$ cat src/rtl/data_arb_pkg.sv
// Shared types and constants for the data memory arbiter.
// Used by data_mem_arbiter and rr_arbiter2.
package data_arb_pkg;

  typedef enum logic [1:0] {
    IDLE    = 2'd0,
    ISSUE   = 2'd1,
    CAPTURE = 2'd2
  } arb_state_e;

  localparam int REQ_CPU = 0;
  localparam int REQ_AUX = 1;

  // One-hot grant vector for a requester index.
  function automatic logic [1:0] req_onehot(input logic idx);
    req_onehot = idx ? 2'b10 : 2'b01;
  endfunction

endpackage

$ cat src/rtl/rr_arbiter2.sv
// Two-way grant selection for the data memory arbiter; owns last_grant.
// DATA_ARB_FIXED_PRIORITY_EN selects fixed priority (requester 0 always wins).
module rr_arbiter2
  import data_arb_pkg::*;
(
  input  logic       clk,
  input  logic       reset_n,
  input  logic [1:0] req_valid,
  input  logic       advance,
  output logic [1:0] grant
);

`ifdef DATA_ARB_FIXED_PRIORITY_EN
  // Requester 0 wins every contention; requester 1 may starve.
  always_comb begin
    grant = 2'b00;
    if (req_valid[REQ_CPU]) begin
      grant = req_onehot(1'b0);
    end else if (req_valid[REQ_AUX]) begin
      grant = req_onehot(1'b1);
    end else begin
      grant = 2'b00;
    end
  end
`else
  logic last_grant_r;

  // On contention the requester not granted last time wins.
  always_comb begin
    grant = 2'b00;
    if (req_valid == 2'b11) begin
      grant = req_onehot(~last_grant_r);
    end else begin
      grant = req_valid;
    end
  end

  // Remember who won the most recent accepted request.
  always_ff @(posedge clk or negedge reset_n) begin
    if (!reset_n) begin
      last_grant_r <= 1'b1;
    end else if (advance) begin
      last_grant_r <= grant[REQ_AUX];
    end else begin
      last_grant_r <= last_grant_r;
    end
  end
`endif

endmodule

$ cat src/rtl/data_mem_arbiter.sv
// Shares the synchronous-read data memory between the CPU and an auxiliary master.
// Arbitration policy is set in rr_arbiter2 (DATA_ARB_FIXED_PRIORITY_EN for fixed priority).
module data_mem_arbiter
  import data_arb_pkg::*;
#(
  parameter int WIDTH_DATA = 16,
  parameter int DAWIDTH    = 10
) (
  input  logic                  clk,
  input  logic                  reset_n,
  input  logic                  req0_valid,
  input  logic                  req0_we,
  input  logic [DAWIDTH-1:0]    req0_addr,
  input  logic [WIDTH_DATA-1:0] req0_wdata,
  output logic                  req0_ready,
  output logic                  rsp0_valid,
  output logic [WIDTH_DATA-1:0] rsp0_rdata,
  input  logic                  req1_valid,
  input  logic                  req1_we,
  input  logic [DAWIDTH-1:0]    req1_addr,
  input  logic [WIDTH_DATA-1:0] req1_wdata,
  output logic                  req1_ready,
  output logic                  rsp1_valid,
  output logic [WIDTH_DATA-1:0] rsp1_rdata,
  output logic                  mem_en,
  output logic                  mem_we,
  output logic [DAWIDTH-1:0]    mem_addr,
  output logic [WIDTH_DATA-1:0] mem_wdata,
  input  logic [WIDTH_DATA-1:0] mem_rdata
);

  arb_state_e            state_r;
  logic                  owner_r;
  logic [1:0]            grant_s;
  logic [1:0]            ready_s;
  logic                  accept_s;
  logic                  sel_we_s;
  logic [DAWIDTH-1:0]    sel_addr_s;
  logic [WIDTH_DATA-1:0] sel_wdata_s;
  logic [1:0]            rsp_valid_r;
  logic [WIDTH_DATA-1:0] rsp_rdata_r [2];
  logic                  mem_en_r;
  logic                  mem_we_r;
  logic [DAWIDTH-1:0]    mem_addr_r;
  logic [WIDTH_DATA-1:0] mem_wdata_r;

  rr_arbiter2 u_arb (
    .clk       (clk),
    .reset_n   (reset_n),
    .req_valid ({req1_valid, req0_valid}),
    .advance   (accept_s),
    .grant     (grant_s)
  );

  // Grants are honoured only in IDLE; ready also drops at once under reset.
  always_comb begin
    ready_s     = 2'b00;
    sel_we_s    = 1'b0;
    sel_addr_s  = '0;
    sel_wdata_s = '0;
    if (reset_n && (state_r == IDLE)) begin
      ready_s = grant_s;
    end else begin
      ready_s = 2'b00;
    end
    if (grant_s[REQ_AUX]) begin
      sel_we_s    = req1_we;
      sel_addr_s  = req1_addr;
      sel_wdata_s = req1_wdata;
    end else begin
      sel_we_s    = req0_we;
      sel_addr_s  = req0_addr;
      sel_wdata_s = req0_wdata;
    end
  end

  assign accept_s = |ready_s;

  // Access sequencer: the memory bus registers double as the latched request.
  always_ff @(posedge clk or negedge reset_n) begin
    if (!reset_n) begin
      state_r        <= IDLE;
      owner_r        <= 1'b0;
      rsp_valid_r    <= 2'b00;
      rsp_rdata_r[0] <= '0;
      rsp_rdata_r[1] <= '0;
      mem_en_r       <= 1'b0;
      mem_we_r       <= 1'b0;
      mem_addr_r     <= '0;
      mem_wdata_r    <= '0;
    end else begin
      mem_en_r    <= 1'b0;
      rsp_valid_r <= 2'b00;
      case (state_r)
        IDLE: begin
          if (accept_s) begin
            owner_r     <= grant_s[REQ_AUX];
            mem_en_r    <= 1'b1;
            mem_we_r    <= sel_we_s;
            mem_addr_r  <= sel_addr_s;
            mem_wdata_r <= sel_wdata_s;
            state_r     <= ISSUE;
          end else begin
            state_r <= IDLE;
          end
        end
        ISSUE: begin
          if (mem_we_r) begin
            rsp_valid_r[owner_r] <= 1'b1;
            state_r              <= IDLE;
          end else begin
            state_r <= CAPTURE;
          end
        end
        CAPTURE: begin
          rsp_rdata_r[owner_r] <= mem_rdata;
          rsp_valid_r[owner_r] <= 1'b1;
          state_r              <= IDLE;
        end
        default: begin
          state_r <= IDLE;
        end
      endcase
    end
  end

  assign req0_ready = ready_s[REQ_CPU];
  assign req1_ready = ready_s[REQ_AUX];
  assign rsp0_valid = rsp_valid_r[REQ_CPU];
  assign rsp1_valid = rsp_valid_r[REQ_AUX];
  assign rsp0_rdata = rsp_rdata_r[REQ_CPU];
  assign rsp1_rdata = rsp_rdata_r[REQ_AUX];
  assign mem_en     = mem_en_r;
  assign mem_we     = mem_we_r;
  assign mem_addr   = mem_addr_r;
  assign mem_wdata  = mem_wdata_r;

endmodule

$ cat config.mk
export PLATFORM = asap7
export DESIGN_NAME = data_mem_arbiter
export DESIGN_NICKNAME = d
export VERILOG_FILES = /design/src/rtl/data_arb_pkg.sv /design/src/rtl/rr_arbiter2.sv /design/src/rtl/data_mem_arbiter.sv
export SDC_FILE = /design/constraint.sdc
export NUM_CORES = 1
export LEC_CHECK = 0
export BUFFER_PORTS_ARGS = -buffer_cell BUFx2_ASAP7_75t_R
export CAP_MARGIN = 10
export CORE_MARGIN = 1
export CORE_UTILIZATION = 56
export CORNER = WC
export CTS_CLUSTER_SIZE = 10
export DETAILED_ROUTE_END_ITERATION = 10
export GPL_TIMING_DRIVEN = 0
export PLACE_DENSITY = 0.86
export REMOVE_ABC_BUFFERS = 1
export SYNTH_ARGS = -nofsm -noshare
export SYNTH_HDL_FRONTEND = slang
export SYNTH_SLANG_ARGS = --single-unit
$ cat constraint.sdc
# times in ps, capacitances in fF
create_clock -name clk -period 550 [get_ports clk]
set_input_delay 27.5 -clock clk [delete_from_list [all_inputs] [get_ports clk]]
set_output_delay 27.5 -clock clk [all_outputs]
set_load 0.5 [all_outputs]
==> impl_results.html, run 1 <==
<table>
<tr><th>Metric</th><th>Value</th></tr>
<tr><th colspan="2">Run status</th></tr>
<tr><td>Status</td><td>completed</td></tr>
<tr><th colspan="2">Worst setup path</th></tr>
<tr><td>Worst Setup Path Type</td><td>flip-flop to flip-flop</td></tr>
<tr><td>Crit path max-delay cell type</td><td>DFFASRHQNx1</td></tr>
<tr><td>Worst EP required</td><td>614 ps</td></tr>
<tr><td>Maximum cell stage delay along the critical path</td><td>167 ps</td></tr>
<tr><td>Peak fanout along the critical path</td><td>28</td></tr>
<tr><td>Kind of cell adding the most delay to the critical path</td><td>simple AND/OR/NAND/NOR gates</td></tr>
<tr><td>Nature of the critical path startpoint</td><td>flip-flop</td></tr>
<tr><td>Count of buffer and inverter cells on the critical path</td><td>1</td></tr>
<tr><td>Cell breakdown of the critical path</td><td>AND3x1 -&gt; BUFx6f -&gt; NAND2x2 -&gt; OA31x2</td></tr>
<tr><td>CP Capture Type</td><td>flip-flop</td></tr>
<tr><td>Data arrival time of the critical path</td><td>594 ps</td></tr>
<tr><th colspan="2">Floorplanning</th></tr>
<tr><td>Vertical die dimension</td><td>11.79 um</td></tr>
<tr><td>Horizontal extent of the die</td><td>11.79 um</td></tr>
<tr><td>Starting utilization of the core area</td><td>0.5849</td></tr>
<tr><td>Top-Level Pins</td><td>138</td></tr>
<tr><td>Cell Rows</td><td>35</td></tr>
<tr><td>Total die area</td><td>139.1 sq um</td></tr>
<tr><td>Core area</td><td>91.85 sq um</td></tr>
<tr><th colspan="2">Worst hold path</th></tr>
<tr><td>Classification of the worst-slack hold path</td><td>input port to flip-flop</td></tr>
<tr><th colspan="2">Placed design</th></tr>
<tr><td>Count of input and output buffers</td><td>137</td></tr>
<tr><td>Area after DPL</td><td>66.51 sq um</td></tr>
<tr><td>Post-detailed-placement half-perimeter wirelength</td><td>892.8 um</td></tr>
<tr><td>Routability congestion estimate from global placement</td><td>0.5379</td></tr>
<tr><th colspan="2">Pwr</th></tr>
<tr><td>Worst IR drop on VDD</td><td>2.654 mV</td></tr>
<tr><td>PD cells</td><td>6786 nW/um^2</td></tr>
<tr><td>Leak Pwr</td><td>0.6555 uW</td></tr>
<tr><th colspan="2">Timing</th></tr>
<tr><td>RSZ-0062 raised after global routing</td><td>no</td></tr>
<tr><td>Final setup violating endpoints</td><td>0</td></tr>
<tr><td>Transition time at the pin with the least slew margin</td><td>286.3 ps</td></tr>
<tr><td>Final period demand of the worst path</td><td>530.1 ps</td></tr>
<tr><td>Final number of hold-violating endpoints</td><td>0</td></tr>
<tr><td>Tcrit/Tclk final</td><td>0.9638</td></tr>
<tr><td>Peak clock frequency supported by timing</td><td>1886 MHz</td></tr>
<tr><td>Worst slew margin relative to its limit</td><td>0.1054</td></tr>
<tr><td>Final worst hold slack</td><td>6.195 ps</td></tr>
<tr><td>Post-Route Setup TNS</td><td>0 ps</td></tr>
<tr><td>Worst clock skew</td><td>9.900 ps</td></tr>
<tr><td>Number of slew-limit violations in the final report</td><td>0</td></tr>
<tr><th colspan="2">Yosys</th></tr>
<tr><td>Most used DFF post-synth</td><td>DFFASRHQNx1</td></tr>
<tr><td>Leading area contributor after synthesis</td><td>DFFASRHQNx1</td></tr>
<tr><td>Register bit count reported by yosys</td><td>65</td></tr>
<tr><td>Share of the synthesized area in the top cell type</td><td>0.4586</td></tr>
<tr><td>Post-Synthesis Mean Instance Area</td><td>0.1484 sq um</td></tr>
<tr><td>Leading post-synthesis cells by instance count</td><td>INVx1 (67), DFFASRHQNx1 (65), OA211x2 (54), AO21x1 (44)</td></tr>
<tr><td>Share of async-settable or async-resettable flops after synthesis</td><td>1.000</td></tr>
<tr><td>Most frequent cell after synthesis</td><td>INVx1</td></tr>
<tr><td>Instance count of the mapped netlist</td><td>362</td></tr>
<tr><td>Cell types occupying the most area after synthesis</td><td>DFFASRHQNx1 (46%), OA211x2 (12%), OA31x2 (11%)</td></tr>
<tr><td>Number of warnings reported in the yosys synthesis log</td><td>1</td></tr>
<tr><td>Post-synthesis sequential area ratio</td><td>0.4586</td></tr>
<tr><td>Syn Std Cell Area</td><td>53.73 sq um</td></tr>
<tr><td>Number of distinct library cells after synthesis</td><td>22</td></tr>
<tr><th colspan="2">Layout</th></tr>
<tr><td>Number of fill cells in the layout</td><td>460</td></tr>
<tr><td>Sequential standard cell area</td><td>24.64 sq um</td></tr>
<tr><td>Share of final-layout standard cells stronger than drive strength 1</td><td>0.5164</td></tr>
<tr><td>Final design instance area without fill</td><td>70.80 sq um</td></tr>
<tr><td>Area of the multi-input gates</td><td>22.77 sq um</td></tr>
<tr><td>ANT cells</td><td>0</td></tr>
<tr><td>Net total in the final layout</td><td>651</td></tr>
<tr><td>Synthesis-to-finish area growth</td><td>31.78%</td></tr>
<tr><th colspan="2">Global routing</th></tr>
<tr><td>Total track usage</td><td>0.1128</td></tr>
<tr><td>Largest net degree at the start of global routing</td><td>33</td></tr>
<tr><td>Vias in the first global route</td><td>4247</td></tr>
<tr><td>Global-route wire length before repair</td><td>2042 um</td></tr>
<tr><td>Total grt overflow</td><td>0</td></tr>
<tr><th colspan="2">Clocking</th></tr>
<tr><td>Number of buffers on the longest clock path</td><td>2</td></tr>
<tr><td>Clock network latency to the later pin of the worst-skew pair</td><td>94 ps</td></tr>
<tr><td>Clock H-tree levels</td><td>3</td></tr>
<tr><td>TritonCTS clock tree</td><td>built</td></tr>
<tr><td>Clock sink count</td><td>65</td></tr>
<tr><td>Root buffer cell</td><td>BUFx2</td></tr>
<tr><td>Clock-pin slew on the worst setup and hold paths</td><td>53 ps</td></tr>
<tr><td>Cts bufs inserted</td><td>9</td></tr>
<tr><th colspan="2">Detailed routing</th></tr>
<tr><td>DRT iter0 DRCs</td><td>98</td></tr>
<tr><td>Total length of routed M4 wires</td><td>226 um</td></tr>
<tr><td>Detailed Route WL</td><td>1307 um</td></tr>
<tr><td>Vias</td><td>4510</td></tr>
<tr><td>M3 routed WL</td><td>648 um</td></tr>
<tr><td>Mean routed wirelength per cell</td><td>2.008 um</td></tr>
<tr><td>First-pass iteration count of the detailed router</td><td>3</td></tr>
<tr><td>Number of design rule violations left after detail routing</td><td>0</td></tr>
<tr><td>Routed Antenna Nets</td><td>0</td></tr>
<tr><td>Detailed-routing wirelength on M2</td><td>377 um</td></tr>
<tr><td>Vias per cell</td><td>6.928</td></tr>
<tr><th colspan="2">Job</th></tr>
<tr><td>Maxcap violations</td><td>0</td></tr>
</table>
## area by class of cell
type | count | share of cell area
clock buffers | 14 | 0.02100
clock inverters | 1 | 0.001030
inverters | 68 | 0.04242
multi-input cells | 191 | 0.3217
flip-flops and latches | 65 | 0.3480
well taps | 70 | 0.02883
tie cells | 65 | 0.04016
repair buffers | 177 | 0.1969
## power by group
group	switching (uW)	internal, uW	total [uW]
clock	37.6	36.2	73.8
combinational	95.2	121	217
sequential	18.0	172	190
## worst reg2reg max path, stage delays in order, from the launching register on
cell and delay, ps:
DFFASRHQNx1 167, AND3x1 81, BUFx6f 52, NAND2x2 102, OA31x2 99
## cells in the final DEF (no fill, tap or decap)
| master | Yosys | final |
|---|---|---|
| AND2x2 | 3 | 3 |
| AND3x1 | 5 | 5 |
| AND4x1 | 16 | 16 |
| AO21x1 | 44 | 44 |
| AOI21x1 | 3 | 3 |
| BUFx10 | 0 | 2 |
| BUFx12 | 0 | 1 |
| BUFx16f | 0 | 1 |
| BUFx2 | 27 | 174 |
| BUFx3 | 5 | 2 |
| BUFx4f | 1 | 2 |
| BUFx6f | 2 | 7 |
| BUFx8 | 0 | 2 |
| DFFASRHQNx1 | 65 | 65 |
| INVx1 | 67 | 66 |
| INVx2 | 1 | 2 |
| INVx3 | 0 | 1 |
| NAND2x2 | 1 | 2 |
| OA211x2 | 54 | 54 |
| OA21x2 | 19 | 19 |
| OA31x2 | 27 | 27 |
| OR2x2 | 1 | 1 |
| OR3x1 | 1 | 1 |
| OR4x1 | 16 | 16 |
| TIEHIx1 | 1 | 65 |
## state kept, by name (all words and copies together) (netlist names)
name and count:
owner_r 1, rsp_valid_r 2, state_r 1, rsp1_rdata 16, u_arb.last_grant_r 1, mem_wdata 16, mem_en 1, mem_we 1
mem_addr 10, rsp0_rdata 16
## path summary, 6_finish.rpt
check	start	end	slack, ps	cells past startpoint
max	state_r[1]	mem_wdata[3]	20	4
min	mem_rdata[12]	rsp0_rdata[12]	6	4
max reg2reg	state_r[1]	mem_wdata[3]	20	4
min reg2reg	mem_we	state_r[1]	84	1
max in group asynchronous	reset_n	u_arb.last_grant_r	434	6
min in group asynchronous	reset_n	rsp0_rdata[7]	12	5
## cells by family (layout without fill, tap and decap cells)
| group | after synthesis | count (layout) | synth area share |
|---|---|---|---|
| AOI/OAI and AO/OA | 147 | 147 | 0.3414 |
| buffers and inverters | 105 | 260 | 0.1178 |
| DFF | 65 | 65 | 0.4586 |
| and+or+nand+nor | 44 | 44 | 0.08141 |
| other | 1 | 65 | 0.0008141 |
## per-stage QoR
step	std cells	setup slack [ps]	utilization	power (uW)
floorplan	389	-17.03	-	317.2
global route	651	12.34	0.7708	497.0
global placement	596	-158.7	0.7100	390.7
finish	651	19.91	0.7708	480.5
detailed placement	603	-26.26	0.7241	400.5
CTS	639	-3.043	0.7592	474.2
## layer usage
layer | global-route usage | vias to the layer above | part of all wire
M1 | - | 1645 | -
M2 | 0.2247 | 2391 | 0.29
M3 | 0.2327 | 411 | 0.50
M4 | 0.06192 | 63 | 0.17
M5 | 0.03520 | 0 | 0.041
M6 | 0 | 0 | 0
M7 | 0 | - | 0
## repair_timing
item / in CTS / in global routing
setup buffers: 1 / 1
endpoints found under the hold margin: 61 / 9
hold buffers: 20 / 9
resized for setup: 3 / 0
endpoints found under the setup margin: 21 / 29
pin swaps: 2 / 0
No activity file was read; power rests on OpenSTA's default activity.
==> run 2, diff against run 1 <==
GPL_ROUTABILITY_DRIVEN = 0   (was default)
RECOVER_POWER = 100   (was default)
REMOVE_ABC_BUFFERS = default   (was 1)
==> run 2 against run 1 <==
Sequential power is 2% lower. Cell count is 8.6% higher. Die area stayed put. Design area rose by 4.9%. Clock power down 5.4%. Non-clock buffer count is 55 higher. Global-route usage increased by 0.46 points. Core utilization increased by 3.8 points. Flip-flop and latch count is the same. First-iteration DRC count rose by 78%. Via count up 6.3%. Register-to-register slack improved by 80 ps. Critical path type is now input port to flip-flop. Highest routed layer unchanged.
==> impl_results.html, run 2 (synthesis results as in run 1) <==
<table>
<tr><th>Metric</th><th>Value</th></tr>
<tr><th colspan="2">Detailed routing</th></tr>
<tr><td>Highest metal layer used by the detailed router</td><td>M5</td></tr>
<tr><td>First-pass iteration count of the detailed router</td><td>4 (+1)</td></tr>
<tr><td>Detailed-routing wirelength on M2</td><td>416 um (+10%)</td></tr>
<tr><td>DRT iter0 DRCs</td><td>174 (+78%)</td></tr>
<tr><td>Number of design rule violations left after detail routing</td><td>0 (unchanged)</td></tr>
<tr><td>Total length of routed M4 wires</td><td>217 um (-4.0%)</td></tr>
<tr><td>Vias per cell</td><td>6.778 (-2.2%)</td></tr>
<tr><td>Vias</td><td>4792 (+6.3%)</td></tr>
<tr><td>Routed Antenna Nets</td><td>0 (unchanged)</td></tr>
<tr><td>M3 routed WL</td><td>714 um (+10%)</td></tr>
<tr><td>Mean routed wirelength per cell</td><td>1.992 um (-0.81%)</td></tr>
<tr><td>Detailed Route WL</td><td>1408 um (+7.7%)</td></tr>
<tr><th colspan="2">Global routing</th></tr>
<tr><td>Vias in the first global route</td><td>4398 (+3.6%)</td></tr>
<tr><td>Total grt overflow</td><td>0 (unchanged)</td></tr>
<tr><td>Global-route wire length before repair</td><td>2103 um (+3.0%)</td></tr>
<tr><td>Total track usage</td><td>0.1174 (+0.004587)</td></tr>
<tr><td>Largest net degree at the start of global routing</td><td>33 (unchanged)</td></tr>
<tr><th colspan="2">Placed design</th></tr>
<tr><td>Post-detailed-placement half-perimeter wirelength</td><td>1044 um (+17%)</td></tr>
<tr><td>Count of input and output buffers</td><td>137 (unchanged)</td></tr>
<tr><th colspan="2">Timing</th></tr>
<tr><td>Number of slew-limit violations in the final report</td><td>0 (unchanged)</td></tr>
<tr><td>Final number of hold-violating endpoints</td><td>0 (unchanged)</td></tr>
<tr><td>Transition time at the pin with the least slew margin</td><td>203.9 ps (-82.38 ps)</td></tr>
<tr><td>RSZ-0062 raised after global routing</td><td>no</td></tr>
<tr><td>Worst slew margin relative to its limit</td><td>0.3629 (+0.2574)</td></tr>
<tr><td>Final period demand of the worst path</td><td>495.8 ps (-34.29 ps)</td></tr>
<tr><td>Tcrit/Tclk final</td><td>0.9014 (-0.06235)</td></tr>
<tr><td>Final setup violating endpoints</td><td>0 (unchanged)</td></tr>
<tr><td>Worst clock skew</td><td>10.48 ps (+0.5757 ps)</td></tr>
<tr><td>Peak clock frequency supported by timing</td><td>2017 MHz (+6.9%)</td></tr>
<tr><td>Post-Route Setup TNS</td><td>0 ps (unchanged)</td></tr>
<tr><th colspan="2">Worst setup path</th></tr>
<tr><td>Cell depth of the worst flop-to-flop path</td><td>6 (+2)</td></tr>
<tr><td>CP Launch Point</td><td>reset_n</td></tr>
<tr><td>RR Startpoint</td><td>state_r[1]</td></tr>
<tr><td>Maximum cell stage delay along the critical path</td><td>104 ps (-63 ps)</td></tr>
<tr><td>Worst EP required</td><td>616 ps (+2 ps)</td></tr>
<tr><td>Crit path max-delay cell type</td><td>NAND2x1</td></tr>
<tr><td>Nature of the critical path startpoint</td><td>input port</td></tr>
<tr><td>Peak fanout along the critical path</td><td>32 (+14%)</td></tr>
<tr><td>Cell breakdown of the critical path</td><td>BUFx2 -&gt; BUFx2 -&gt; BUFx2 -&gt; BUFx2 -&gt; BUFx2 -&gt; BUFx2 -&gt; BUFx16f -&gt; AND3x1 -&gt; BUFx2 -&gt; NAND2x1 -&gt; BUFx12f -&gt; OA31x2 -&gt; BUFx2</td></tr>
<tr><td>Kind of cell adding the most delay to the critical path</td><td>buffers and inverters</td></tr>
<tr><td>Count of buffer and inverter cells on the critical path</td><td>10 (+9)</td></tr>
<tr><td>R2r endpoint</td><td>mem_wdata[8]</td></tr>
<tr><td>CP Capture Type</td><td>flip-flop</td></tr>
<tr><td>Crit. path cell count</td><td>13 (+9)</td></tr>
<tr><td>Termination of the worst setup path</td><td>mem_wdata[8]</td></tr>
<tr><td>Cell with the most instances on the worst path</td><td>BUFx2</td></tr>
<tr><td>Data arrival time of the critical path</td><td>562 ps (-32 ps)</td></tr>
<tr><td>Worst Setup Path Type</td><td>input port to flip-flop</td></tr>
<tr><td>Flop2flop setup slack</td><td>100 ps (+80 ps)</td></tr>
<tr><th colspan="2">Pwr</th></tr>
<tr><td>Worst IR drop on VDD</td><td>3.273 mV (+23%)</td></tr>
<tr><td>Leak Pwr</td><td>0.6970 uW (+6.3%)</td></tr>
<tr><td>PD cells</td><td>6536 nW/um^2 (-3.7%)</td></tr>
<tr><td>Post-layout power</td><td>485.3 uW (+1.0%)</td></tr>
<tr><th colspan="2">Clocking</th></tr>
<tr><td>Root buffer cell</td><td>BUFx2</td></tr>
<tr><td>Clock sink count</td><td>65 (unchanged)</td></tr>
<tr><td>Number of buffers on the longest clock path</td><td>2 (unchanged)</td></tr>
<tr><td>Clock-pin slew on the worst setup and hold paths</td><td>54 ps (about the same)</td></tr>
<tr><td>TritonCTS clock tree</td><td>built</td></tr>
<tr><td>Clock network latency to the later pin of the worst-skew pair</td><td>98 ps (+4 ps)</td></tr>
<tr><td>Gates resized, CTS repair</td><td>0 (-3)</td></tr>
<tr><td>Clock H-tree levels</td><td>3 (unchanged)</td></tr>
<tr><td>Postcts setup bufs</td><td>0 (-1)</td></tr>
<tr><td>Cts bufs inserted</td><td>9 (unchanged)</td></tr>
<tr><th colspan="2">Worst hold path</th></tr>
<tr><td>Classification of the worst-slack hold path</td><td>input port to flip-flop</td></tr>
<tr><th colspan="2">Floorplanning</th></tr>
<tr><td>Cell Rows</td><td>35 (unchanged)</td></tr>
<tr><td>Starting utilization of the core area</td><td>0.5849 (unchanged)</td></tr>
<tr><td>Vertical die dimension</td><td>11.79 um (unchanged)</td></tr>
<tr><td>Top-Level Pins</td><td>138 (unchanged)</td></tr>
<tr><td>Core area</td><td>91.85 sq um (unchanged)</td></tr>
<tr><td>Horizontal extent of the die</td><td>11.79 um (unchanged)</td></tr>
<tr><td>Total die area</td><td>139.1 sq um (unchanged)</td></tr>
<tr><th colspan="2">Job</th></tr>
<tr><td>Maxcap violations</td><td>0 (unchanged)</td></tr>
<tr><th colspan="2">Layout</th></tr>
<tr><td>Net total in the final layout</td><td>706 (+8.4%)</td></tr>
<tr><td>ANT cells</td><td>0 (unchanged)</td></tr>
<tr><td>Synthesis-to-finish area growth</td><td>38.21%</td></tr>
<tr><td>Sequential standard cell area</td><td>24.64 sq um (unchanged)</td></tr>
<tr><td>Number of fill cells in the layout</td><td>409 (-11%)</td></tr>
<tr><td>Most common library cell in the layout ignoring fill and taps</td><td>BUFx2</td></tr>
<tr><td>Share of final-layout standard cells stronger than drive strength 1</td><td>0.5526 (+0.03624)</td></tr>
<tr><td>Area of the multi-input gates</td><td>22.66 sq um (-0.51%)</td></tr>
<tr><td>Most frequent cells in the layout</td><td>BUFx2 (237), INVx1 (68), DFFASRHQNx1 (65), TIEHIx1 (65), OA211x2 (54)</td></tr>
<tr><th colspan="2">Run status</th></tr>
<tr><td>Status</td><td>completed</td></tr>
</table>
==> run 2: cell count changes in the layout (fill, tap and decap cells not counted), moves of 2 or more <==
cell	change
NAND2x2	-2
INVx4	+2
INVx5	+2
NAND2x1	+2
BUFx6f	-6
BUFx2	+63
BUFx12f	+2
INVx2	-2
BUFx3	-2
INVx1	+2
BUFx4f	-2
==> run 2: report_power, final <==
group          leakage, uW  internal (uW)  switching [uW]
combinational        0.512            126             103
sequential           0.161            172            14.6
clock               0.0235           27.7            42.1
==> run 2: worst min-delay path: stages <==
cell and delay (ps):
BUFx2 23, OA211x2 52, OA31x2 36
==> run 2: cell type report <==
type                       instances  share of cell area
tap                               70             0.02749
clock inverter                     5            0.006087
inverter                          68             0.04005
timing repair buffer             195              0.1948
sequential                        65              0.3318
clock buffer                      11             0.01394
multi-input combinational        191              0.3051
buffer                            37             0.04241
tie                               65             0.03829
==> run 2: how the worst min path moves through the flow <==
stage	slack, ps	cells past startpoint	start	endpoint
3_5_place_dp	24	1	reset_n	rsp0_rdata[7]
5_1_grt	0.5	3	req0_wdata[7]	mem_wdata[7]
3_3_place_gp	85	1	rsp0_rdata[2]	rsp0_rdata[2]
4_1_cts	0.2	4	mem_rdata[4]	rsp0_rdata[4]
6_report	10	3	req1_wdata[1]	mem_wdata[1]
2_1_floorplan	-15	0	reset_n	u_arb.last_grant_r
==> run 2: per-stage QoR <==
step	cells	setup WS [ps]	hold slack, ps	instance area (sq um)	utilization
5_1_grt	707	50.50	0.4642	74.26	0.8084
6_report	707	54.21	9.501	74.26	0.8084
2_1_floorplan	426	215.8	-15.34	56.53	-
3_5_place_dp	635	182.7	24.20	69.21	0.7535
3_3_place_gp	633	27.09	84.63	68.56	0.7463
4_1_cts	677	95.21	0.2277	72.59	0.7903
==> run 2: metal layers <==
| metal | vias up | global-route usage |
|---|---|---|
| M5 | 0 | 0.03881 |
| M3 | 457 | 0.2427 |
| M6 | 0 | 0 |
| M1 | 1756 | - |
| M4 | 80 | 0.04622 |
| M7 | - | 0 |
| M2 | 2499 | 0.2481 |
==> run 2: timing repair <==
item | in CTS | in global routing
endpoints found under the setup margin | 0 | 0
hold buffers | 26 | 30
hold endpoints to repair | 86 | 25
==> run 3, diff against run 2 <==
REMOVE_ABC_BUFFERS = 1   (was default)
==> run 3 against run 2 <==
Register-to-register slack worse by 74 ps. Design area is 5.4% lower. Wire length is 7.2% lower. Critical endpoint is now mem_wdata[5].
==> impl_results.html, run 3 (synthesis results as in run 1) <==
<table>
<tr><th>Metric</th><th>Value</th></tr>
<tr><th colspan="2">Run status</th></tr>
<tr><td>Status</td><td>completed</td></tr>
<tr><th colspan="2">Clocking</th></tr>
<tr><td>Clock H-tree levels</td><td>3 (unchanged)</td></tr>
<tr><td>TritonCTS clock tree</td><td>built</td></tr>
<tr><td>Clock sink count</td><td>65 (unchanged)</td></tr>
<tr><td>Clock-pin slew on the worst setup and hold paths</td><td>53 ps (about the same)</td></tr>
<tr><td>Number of buffers on the longest clock path</td><td>2 (unchanged)</td></tr>
<tr><td>Clock network latency to the later pin of the worst-skew pair</td><td>94 ps (-4 ps)</td></tr>
<tr><td>Root buffer cell</td><td>BUFx2</td></tr>
<tr><td>Cts bufs inserted</td><td>9 (unchanged)</td></tr>
<tr><th colspan="2">Floorplanning</th></tr>
<tr><td>Total die area</td><td>139.1 sq um (unchanged)</td></tr>
<tr><td>Vertical die dimension</td><td>11.79 um (unchanged)</td></tr>
<tr><td>Core area</td><td>91.85 sq um (unchanged)</td></tr>
<tr><td>Starting utilization of the core area</td><td>0.5849 (unchanged)</td></tr>
<tr><td>Cell Rows</td><td>35 (unchanged)</td></tr>
<tr><td>Horizontal extent of the die</td><td>11.79 um (unchanged)</td></tr>
<tr><td>Top-Level Pins</td><td>138 (unchanged)</td></tr>
<tr><th colspan="2">Worst setup path</th></tr>
<tr><td>Peak fanout along the critical path</td><td>28 (-13%)</td></tr>
<tr><td>Crit path max-delay cell type</td><td>DFFASRHQNx1</td></tr>
<tr><td>Data arrival time of the critical path</td><td>589 ps (+27 ps)</td></tr>
<tr><td>Worst EP required</td><td>614 ps (-2 ps)</td></tr>
<tr><td>Cell breakdown of the critical path</td><td>AND3x1 -&gt; BUFx6f -&gt; NAND2x2 -&gt; OA31x2</td></tr>
<tr><td>CP Launch Point</td><td>state_r[1]</td></tr>
<tr><td>Cell depth of the worst flop-to-flop path</td><td>4 (-2)</td></tr>
<tr><td>RR Startpoint</td><td>state_r[1]</td></tr>
<tr><td>Worst Setup Path Type</td><td>flip-flop to flip-flop</td></tr>
<tr><td>CP Capture Type</td><td>flip-flop</td></tr>
<tr><td>Maximum cell stage delay along the critical path</td><td>167 ps (+63 ps)</td></tr>
<tr><td>Nature of the critical path startpoint</td><td>flip-flop</td></tr>
<tr><th colspan="2">Pwr</th></tr>
<tr><td>Sequential fraction of design power</td><td>0.396 (+0.012)</td></tr>
<tr><td>Clock Power Share</td><td>0.154 (+0.010)</td></tr>
<tr><td>PD cells</td><td>6816 nW/um^2 (+4.3%)</td></tr>
<tr><td>Post-layout power</td><td>479.0 uW (-1.3%)</td></tr>
<tr><td>Switching part of the total</td><td>0.3141 (-0.01414)</td></tr>
<tr><td>Net switching power figure</td><td>150.5 uW (-5.6%)</td></tr>
<tr><td>Worst IR drop on VDD</td><td>2.648 mV (-19%)</td></tr>
<tr><td>Leak Pwr</td><td>0.6412 uW (-8.0%)</td></tr>
<tr><td>Cell internal pwr</td><td>327.9 uW (+0.80%)</td></tr>
<tr><td>Combinational power share</td><td>0.449 (-0.023)</td></tr>
<tr><th colspan="2">Placed design</th></tr>
<tr><td>Post-detailed-placement half-perimeter wirelength</td><td>892.8 um (-14%)</td></tr>
<tr><td>Area after DPL</td><td>66.51 sq um (-3.9%)</td></tr>
<tr><td>Count of input and output buffers</td><td>137 (unchanged)</td></tr>
<tr><th colspan="2">Detailed routing</th></tr>
<tr><td>Number of design rule violations left after detail routing</td><td>0 (unchanged)</td></tr>
<tr><td>Total length of routed M4 wires</td><td>229 um (+5.5%)</td></tr>
<tr><td>First-pass iteration count of the detailed router</td><td>4 (unchanged)</td></tr>
<tr><td>Mean routed wirelength per cell</td><td>2.006 um (+0.73%)</td></tr>
<tr><td>M3 routed WL</td><td>648 um (-9.2%)</td></tr>
<tr><td>Vias per cell</td><td>6.888 (+1.6%)</td></tr>
<tr><td>Detailed-routing wirelength on M2</td><td>373 um (-10%)</td></tr>
<tr><td>Detailed Route WL</td><td>1306 um (-7.2%)</td></tr>
<tr><td>Highest metal layer used by the detailed router</td><td>M5</td></tr>
<tr><td>Vias</td><td>4484 (-6.4%)</td></tr>
<tr><td>DRT iter0 DRCs</td><td>109 (-37%)</td></tr>
<tr><td>Routed Antenna Nets</td><td>0 (unchanged)</td></tr>
<tr><th colspan="2">Layout</th></tr>
<tr><td>Net total in the final layout</td><td>651 (-7.8%)</td></tr>
<tr><td>Synthesis-to-finish area growth</td><td>30.80%</td></tr>
<tr><td>Most frequent cells in the layout</td><td>BUFx2 (179), INVx1 (67), DFFASRHQNx1 (65), TIEHIx1 (65), OA211x2 (54)</td></tr>
<tr><td>Share of final-layout standard cells stronger than drive strength 1</td><td>0.5146 (-0.03796)</td></tr>
<tr><td>ANT cells</td><td>0 (unchanged)</td></tr>
<tr><td>Final design instance area without fill</td><td>70.28 sq um (-5.4%)</td></tr>
<tr><td>Most common library cell in the layout ignoring fill and taps</td><td>BUFx2</td></tr>
<tr><th colspan="2">Job</th></tr>
<tr><td>Maxcap violations</td><td>0 (unchanged)</td></tr>
<tr><th colspan="2">Worst hold path</th></tr>
<tr><td>Min-delay src</td><td>mem_rdata[12]</td></tr>
<tr><td>Classification of the worst-slack hold path</td><td>input port to flip-flop</td></tr>
<tr><td>Hold depth</td><td>4 (+1)</td></tr>
<tr><th colspan="2">Global routing</th></tr>
<tr><td>Vias in the first global route</td><td>4247 (-3.4%)</td></tr>
<tr><td>Largest net degree at the start of global routing</td><td>33 (unchanged)</td></tr>
<tr><td>Global-route wire length before repair</td><td>2042 um (-2.9%)</td></tr>
<tr><td>Total track usage</td><td>0.1128 (-0.004587)</td></tr>
<tr><td>Total grt overflow</td><td>0 (unchanged)</td></tr>
<tr><th colspan="2">Timing</th></tr>
<tr><td>Transition time at the pin with the least slew margin</td><td>288.0 ps (+84.10 ps)</td></tr>
<tr><td>Peak clock frequency supported by timing</td><td>1905 MHz (-5.5%)</td></tr>
<tr><td>Final setup violating endpoints</td><td>0 (unchanged)</td></tr>
<tr><td>Final period demand of the worst path</td><td>524.8 ps (+29.01 ps)</td></tr>
<tr><td>Worst clock skew</td><td>9.485 ps (-0.9901 ps)</td></tr>
<tr><td>Worst slew margin relative to its limit</td><td>0.1001 (-0.2628)</td></tr>
<tr><td>Final number of hold-violating endpoints</td><td>0 (unchanged)</td></tr>
<tr><td>Tcrit/Tclk final</td><td>0.9542 (+0.05275)</td></tr>
<tr><td>Number of slew-limit violations in the final report</td><td>0 (unchanged)</td></tr>
<tr><td>RSZ-0062 raised after global routing</td><td>no</td></tr>
</table>
[run 3: cell count changes in the layout (fill, tap and decap cells not counted), sizes merged]
cell / previous run / this run
BUF: 243 / 191
INV: 73 / 69
[run 3: timing repair]
action                                 CTS  global route
hold buffers                            20             9
setup endpoints to repair               21            29
cloned                                   0             0
pin swaps                                2             0
setup buffers                            1             1
endpoints found under the hold margin   61             9
resized for setup                        3             0
[run 3: worst max-delay path: cells and delay by family (launching register included)]
family / cells / cell delay, ps
compound gates: 1 / 90
flops: 1 / 167
buf+inv: 1 / 50
simple gates: 2 / 178
[run 3: metal layers]
metal / up-vias / global-route usage
M1: 1645 / -
M2: 2354 / 0.2247
M3: 419 / 0.2327
M4: 66 / 0.06192
M5: 0 / 0.03520
M6: 0 / 0
M7: - / 0
[run 3: per-stage QoR]
stage | cells | setup slack (ps) | hold WS, ps | util | setup TNS [ps]
3_3_place_gp | 596 | -158.7 | 83.60 | 0.7100 | -4834
6_report | 651 | 25.19 | 6.340 | 0.7651 | 0
5_1_grt | 651 | 16.59 | 1.386 | 0.7651 | 0
4_1_cts | 639 | -3.043 | 1.301 | 0.7592 | -3.043
2_1_floorplan | 389 | -17.03 | -15.34 | - | -459.8
3_5_place_dp | 603 | -26.26 | 43.78 | 0.7241 | -401.1
[run 3: power groups by stage]
stage	combinational, uW	sequential, uW	clock, uW
after floorplan	120	197	0
final	215	190	73.9
after detailed placement	202	198	0
after global routing	227	192	77.0
after global placement	189	201	0
after CTS	206	195	73.3
[run 3: final timing paths]
check / to / slack [ps]
min in group asynchronous: rsp1_rdata[8] / 37
setup reg to reg: mem_wdata[5] / 25
hold reg to reg: state_r[1] / 85
hold / removal: rsp0_rdata[12] / 6
setup / recovery: mem_wdata[5] / 25
max in group asynchronous: u_arb.last_grant_r / 291
[run 3: cell type report]
class | count | area [sq um]
repair buffers | 177 | 13.43
well taps | 70 | 2.041
flip-flops and latches | 65 | 24.64
multi-input cells | 191 | 22.77
clock buffers | 14 | 1.487
inverters | 68 | 2.989
clock inverters | 1 | 0.07290
tie cells | 65 | 2.843
fillers | 464 | 21.58
